--- src/rtl/seq_bit_serializer.sv ---
// seq_bit_serializer: parallel-to-serial feeder for the 1011 sequence detector.
// A word accepted over valid/ready goes through a one-word holding register.
// It is then shifted out MSB first on ser_bit, one bit per clock. While the
// line is idle it carries IDLE_BIT. When a word is waiting in the holding
// register, consecutive words leave with no gap between them.
// Optional feature: define SER_PARITY_EN to append one odd-parity bit after
// each word. That bit is sent in its own PAR state.
// dbg_state exposes the shifter state: 0 = IDLE, 1 = SHIFT, 2 = PAR.
module seq_bit_serializer #(
  parameter int   W        = 8,
  parameter logic IDLE_BIT = 1'b0
) (
  input  logic         clk,
  input  logic         reset,
  input  logic [W-1:0] in_data,
  input  logic         in_valid,
  output logic         in_ready,
  output logic         ser_bit,
  output logic         ser_active,
  output logic         word_done,
  output logic [1:0]   dbg_state
);

  localparam int CW = $clog2(W);

  typedef enum logic [1:0] {
    S_IDLE  = 2'd0,
    S_SHIFT = 2'd1
`ifdef SER_PARITY_EN
    ,
    S_PAR   = 2'd2
`endif
  } state_t;

  state_t          state_q;
  logic [W-1:0]    hold_q;
  logic            hold_valid_q;
  logic [W-1:0]    shift_q;
  logic [CW-1:0]   cnt_q;
  logic            ser_bit_q;
  logic            ser_active_q;
  logic            word_done_q;
`ifdef SER_PARITY_EN
  logic            par_q;
`endif
  logic            load;

  // Handshake rules:
  // - A word transfers at a rising edge where in_valid && in_ready.
  // - in_ready is high only when the holding register is empty and reset is low.
  // - in_data is captured at the transfer edge, so it may change right after.
  assign in_ready   = !hold_valid_q && !reset;
  assign ser_bit    = ser_bit_q;
  assign ser_active = ser_active_q;
  assign word_done  = word_done_q;
  assign dbg_state  = state_q;

  // Decide when the held word moves into the shifter: from IDLE, after the
  // last bit of a word, or after the parity bit.
  always_comb begin
    load = 1'b0;
    if (hold_valid_q) begin
      case (state_q)
        S_IDLE:  load = 1'b1;
`ifdef SER_PARITY_EN
        S_SHIFT: load = 1'b0;
        S_PAR:   load = 1'b1;
`else
        S_SHIFT: load = (cnt_q == '0);
`endif
        default: load = 1'b0;
      endcase
    end
  end

  // Holding register, shifter FSM and registered line outputs.
  always_ff @(posedge clk) begin
    if (reset) begin
      state_q      <= S_IDLE;
      hold_q       <= '0;
      hold_valid_q <= 1'b0;
      shift_q      <= '0;
      cnt_q        <= '0;
      ser_bit_q    <= IDLE_BIT;
      ser_active_q <= 1'b0;
      word_done_q  <= 1'b0;
`ifdef SER_PARITY_EN
      par_q        <= 1'b0;
`endif
    end else begin
      // A transfer and a load never coincide: in_ready is low while a word is held.
      if (in_valid && in_ready) begin
        hold_q       <= in_data;
        hold_valid_q <= 1'b1;
      end else if (load) begin
        hold_valid_q <= 1'b0;
      end

      if (load) begin
        state_q      <= S_SHIFT;
        shift_q      <= hold_q;
        ser_bit_q    <= hold_q[W-1];
        ser_active_q <= 1'b1;
        word_done_q  <= 1'b0;
        cnt_q        <= CW'(W - 1);
`ifdef SER_PARITY_EN
        par_q        <= ~^hold_q;
`endif
      end else begin
        case (state_q)
          S_SHIFT: begin
            if (cnt_q != '0) begin
              shift_q   <= shift_q << 1;
              ser_bit_q <= shift_q[W-2];
              cnt_q     <= cnt_q - CW'(1);
`ifdef SER_PARITY_EN
              word_done_q <= 1'b0;
`else
              word_done_q <= (cnt_q == CW'(1));
`endif
            end else begin
`ifdef SER_PARITY_EN
              state_q      <= S_PAR;
              ser_bit_q    <= par_q;
              ser_active_q <= 1'b1;
              word_done_q  <= 1'b1;
`else
              state_q      <= S_IDLE;
              ser_bit_q    <= IDLE_BIT;
              ser_active_q <= 1'b0;
              word_done_q  <= 1'b0;
`endif
            end
          end
          default: begin
            state_q      <= S_IDLE;
            ser_bit_q    <= IDLE_BIT;
            ser_active_q <= 1'b0;
            word_done_q  <= 1'b0;
          end
        endcase
      end
    end
  end

endmodule

--- config.mk ---
export PLATFORM = ihp-sg13g2
export DESIGN_NAME = seq_bit_serializer
export DESIGN_NICKNAME = d
export VERILOG_FILES = /design/src/rtl/seq_bit_serializer.sv
export SDC_FILE = /design/constraint.sdc
export NUM_CORES = 1
export LEC_CHECK = 0
export BUFFER_PORTS_ARGS = -buffer_cell sg13g2_buf_2
export CAP_MARGIN = 0
export CORE_MARGIN = 25
export CORE_UTILIZATION = 40
export DETAILED_ROUTE_END_ITERATION = 8
export HOLD_SLACK_MARGIN = 0.06
export PLACE_DENSITY_LB_ADDON = 0.3
export SYNTH_ARGS = -nofsm -noshare
export SYNTH_HDL_FRONTEND = slang
export SYNTH_SLANG_ARGS = --single-unit
--- constraint.sdc ---
create_clock -name clk -period 2.1 [get_ports clk]
set_input_delay 0.21 -clock clk [delete_from_list [all_inputs] [get_ports clk]]
set_output_delay 0.21 -clock clk [all_outputs]
set_load 0.02 [all_outputs]
# Word-level counts from Yosys, hierarchy flattened
# Index checks and enable logic that the tools add are counted.
[op_classes]
n_bitwise = 2
addsub = 1
eq_ne = 2
reduce_logical = 12
mux = 19
[op_table]
columns = ["cell", "n"]
rows = [
  ["$mux W7", 3],
  ["$mux W1", 12],
  ["$mux W3", 3],
  ["$reduce_bool A2 Y1", 3],
  ["$reduce_or A4 Y1", 1],
  ["$eq A3 B1 Y1 const B", 1],
  ["$logic_not A3 Y1", 1],
  ["$ne A3 B3 Y1 const B", 1],
  ["$reduce_bool A3 Y1", 1],
  ["$sub A3 B1 Y3 const B", 1],
  ["$logic_and A1 B1 Y1", 2],
  ["$logic_not A1 Y1", 2],
  ["$logic_not A2 Y1", 1],
  ["$not A1 Y1", 2],
  ["$pmux W1 S2", 1],
  ["$reduce_and A2 Y1", 1],
]
[word_totals]
out_inout_bits = 6
in_bits = 11
ff_bits = 23
elab_cells = 44

# Depth between registers and ports, before layout
[logic_depth]
word_depth = 5
depth_mapped = 5
depth_no_buf = 3

# Worst setup path before layout
# OpenSTA, ideal clock, no wires.
[synth_path]
path_type = "register to register"
startpoint = "register cnt_q[0]"
endpoint = "register shift_q[2]"
period_less_slack_ns = 0.807
path_stages_with_launch = 5
t_required_ns = 1.980
arrival_time_ns = 0.687
path_buffers = 1
slack_ns = 1.293
setup_time_ns = 0.120
path_cell_list = "dfrbpq_1 -> or3_1 -> buf_8 -> a221oi_1 -> nand2b_1"
[synth_via]
elab_chain_len = 5
word_cells_on_any_way = 8
classes_between = "mux (3); reduce/logical (5)"
[synth_lines]
columns = ["element", "line", "source"]
rows = [
  ["start, declared", "39", "logic [CW-1:0] cnt_q;"],
  ["start signal, assigned", "105", "cnt_q <= CW'(W - 1);"],
  ["start signal, assigned", "115", "cnt_q <= cnt_q - CW'(1);"],
  ["$logic_not A3 Y1", "69", "S_SHIFT: load = (cnt_q == '0);"],
  ["$pmux W1 S2", "63", "case (state_q)"],
  ["$mux W1", "62", "if (hold_valid_q) begin"],
  ["$reduce_bool A2 Y1 (no source line)", "n/a", ""],
  ["$reduce_and A2 Y1 (no source line)", "n/a", ""],
  ["end signal, assigned", "101", "shift_q <= hold_q;"],
  ["end signal, assigned", "113", "shift_q <= shift_q << 1;"],
  ["end, declared", "38", "logic [W-1:0] shift_q;"],
]
# Parallel ways exist; a longest one is shown, timed or not.
# A chain may end at the register's enable or synchronous reset.

# Worst setup path in the final report
[layout_path]
startpoint = "register hold_valid_q"
endpoint = "output in_ready"
[layout_via]
elab_chain_len = 2
[layout_lines]
columns = ["element", "line", "source"]
rows = [
  ["start, declared", "37", "logic hold_valid_q;"],
  ["start signal, assigned", "81", "hold_valid_q <= 1'b0;"],
  ["start signal, assigned", "94", "hold_valid_q <= 1'b1;"],
  ["start signal, assigned", "96", "hold_valid_q <= 1'b0;"],
  ["$logic_not A1 Y1", "52", "assign in_ready = !hold_valid_q && !reset;"],
  ["$logic_and A1 B1 Y1", "52", ""],
  ["end, declared", "17", "output logic in_ready,"],
]
# No other way between the ends.

==> impl_results.md <==
- Final core utilization: 48.1%
- Peak supply drop: 0.00329 V
- FMAX: 0.914 GHz
- WL Metal2: between 1500 and 2000 um
- WHS Endpoint: hold_q[7]
- Placer Congestion: between 0.4 and 0.5
- Synth Warn #: 1
- Insertion delay of the later-clocked pin in the worst-skew pair: 0.19 ns
- Post-synth top area cell: dfrbpq_1
- Die area: 14,900 um^2
- Metal4 routed WL: approximately 24 um
- Reg2reg setup slack: 1.02 ns
- Routed vias/inst: 5.39
- Routed WL: 3340 um
- Clock buffer count from CTS: 5
- CP dominant cell by count: buf_1
- # setup viols final: 0
- Metal3 WL: around 1500 um
- Core area: between 4000 and 5000 um^2
- Worst endpoint data arrival time: 0.88 ns
- Hold Path Class: in -> reg
- Fin Setup TNS: 0 ns
- FP Rows: 18
- Hold-fix buffers, CTS: 0
- Max Cap Violations: 0
- Filler Cells Inserted: 309
- Synth top area share: 52.0%
- Clock Path Buffers: 2
- Tmin final: about 1.1 ns
- Initial cell density of the core: between 40 and 50%
- Synth cell count leaders: nand2_1 (23), dfrbpq_1 (22), nand2b_1 (14)
- Crit Path Class: reg -> out
- Ys flop type: dfrbpq_1
- CP max-delay cell: dfrbpq_1
- Crit start category: flip-flop
- Clock skew: between 0.004 and 0.005 ns
- Crit path buffers/inverters: 3
- CTS tree: built
- Top cells by area, synth: dfrbpq_1 (52%), nand2_1 (8.0%), nand2b_1 (6.1%)
- Number of max-fanout violations in the final report: 0
- Multi-input gate area: 778 um^2
- Worst path top cell family by delay: buffers and inverters
- CP cell instances: buf_1 -> buf_1 -> nor2_1 -> buf_2
- Slew Viols, Final: 0
- Count leader, synth: nand2_1
- Ant diodes: 0
- Post-synthesis sequential area ratio: 52.0%
- P&R area growth vs syn: 12.9%
- RSZ-0062 raised after global routing: no
- Post-CTS setup repair buffer count: 0
- IO Pins: 17
- Cell count after synthesis: between 100 and 150
- FF/Latch Area: around 1100 um^2
- First-pass GRT wire length: 5360 um
- Die height: 122 um
- Pwr Density: 365 nW/um^2
- Status: complete, no violations
- Final hold vios: 0
- Clk sink count: 22
- Clk pin slew, worst setup/hold paths: approximately 0.050 ns
- Leakage: ~160 nW
- Synthesized cell area: just over 2000 um^2
- Hold path cells: 2
- Worst Tran Pin Value: around 0.17 ns
- Total track usage: 3.35%
- DRC viols: 0
- Port bufs: 15
- Slowest stage delay, CP: 0.24 ns
- R2r endpoint: hold_q[4]
- Place WS: between 1 and 1.5 ns
- CP Capture Type: output port
- Placed Instance Area: 2260 um^2
- Final ANT Viol Nets: 0
- TAP cells: 0
- Worst EP required: 1.89 ns
- Synth Register Bits: 22
- Initial antenna violation count: 0
- Share of cells above drive strength 1: 14.2%
- Vias in the first global route: 920
- Relative slew margins: 93.0%
- Routed vias: 873
- Chip width: 122 um
- Grt ovf: 0
- Routed len/inst: 20.6 um
- Pin count of the biggest net entering global routing: 9
- Post-route cell area: ~2300 um^2
- Resized Gates After CTS: 0
- Final WS setup: 1.01 ns
- Average cell area after synthesis: 17.7 um^2
- Pre-antenna DRT Iters: 4
- Clock root cell: buf_4
- Hold_ws: 0.181 ns
- NumNets Final: 173
- DPL Wire Length: 2640 um
- Hold_sp: reset
- Reg2reg start: hold_valid_q
- H-tree depth: 2
- CP max FO: 6
- Register-to-Register Path Depth: 6
- DR iter-0 viols: 62
- Fin crit share: between 50% and 60%
- Post-synth cell types: 28
worst max-delay path by stage:
stage | from | endpoint | slack (ns) | cells past startpoint
after floorplan | cnt_q[0] | shift_q[2] | 1.29 | 4
after global placement | reset | shift_q[4] | 1.07 | 6
after detailed placement | hold_valid_q | hold_q[5] | 1.02 | 6
after CTS | hold_valid_q | in_ready | 0.98 | 4
after global routing | hold_valid_q | hold_q[4] | 0.93 | 6
final | hold_valid_q | in_ready | 1.01 | 4
cells by family after synthesis:
kind of cell           synth area share [%]
flip-flops                             52.0
AND/OR/NAND/NOR                        23.6
AO/OA/AOI/OAI                          12.3
XOR/XNOR                              0.700
multiplexers                          0.875
buffers and inverters                  9.80
other                                 0.700
area by class of cell:
type / count / share of cell area, %
Timing Repair Buffer: 27 / 9.53
Inverter: 2 / 0.542
Sequential cell: 22 / 46.0
Tie cell: 23 / 7.13
Multi-Input combinational cell: 81 / 33.2
Clock inverter: 2 / 0.465
Clock buffer: 5 / 3.10
report_power, final:
part	switching, mW	internal [mW]
clock network	0.0898	0.0905
registers	0.0104	0.590
logic	0.0450	0.0289
total	0.145	0.709
worst register-to-register path, stage delays in order, from the launching register on:
cell,delay (ns)
dfrbpq_1,0.24
buf_1,0.15
buf_1,0.15
nand2b_1,0.15
buf_1,0.14
nand2_1,0.07
a21oi_1,0.07
through the flow:
stage | instances | total power [mW]
after global routing | 162 | 0.889
after CTS | 162 | 0.865
final | 162 | 0.854
after detailed placement | 155 | 0.680
after floorplan | 138 | 0.683
after global placement | 155 | 0.678
state kept, by name (all words and copies together), names as in the netlist:
name          flops
word_done         1
hold_valid_q      1
shift_q           7
ser_bit           1
hold_q            8
cnt_q             3
dbg_state         1
layer usage:
| layer | GRT usage [%] | part of all wire, % |
|---|---|---|
| Metal2 | 8.24 | 54 |
| Metal4 | 0 | 0.72 |
| Metal3 | 5.49 | 45 |
| Metal5 | 0 | 0 |
cells in the final DEF (no fill, tap or decap), types with 2 or more instances in the layout:
master	count
buf_4	5
nand2_1	23
nand2b_1	14
nor2_1	2
dfrbpq_1	22
buf_1	12
a21oi_1	11
nand4_1	6
o21ai_1	3
buf_2	15
a221oi_1	8
tiehi	22
nand3_1	3
inv_1	3
(Power assumes the default switching activity.)
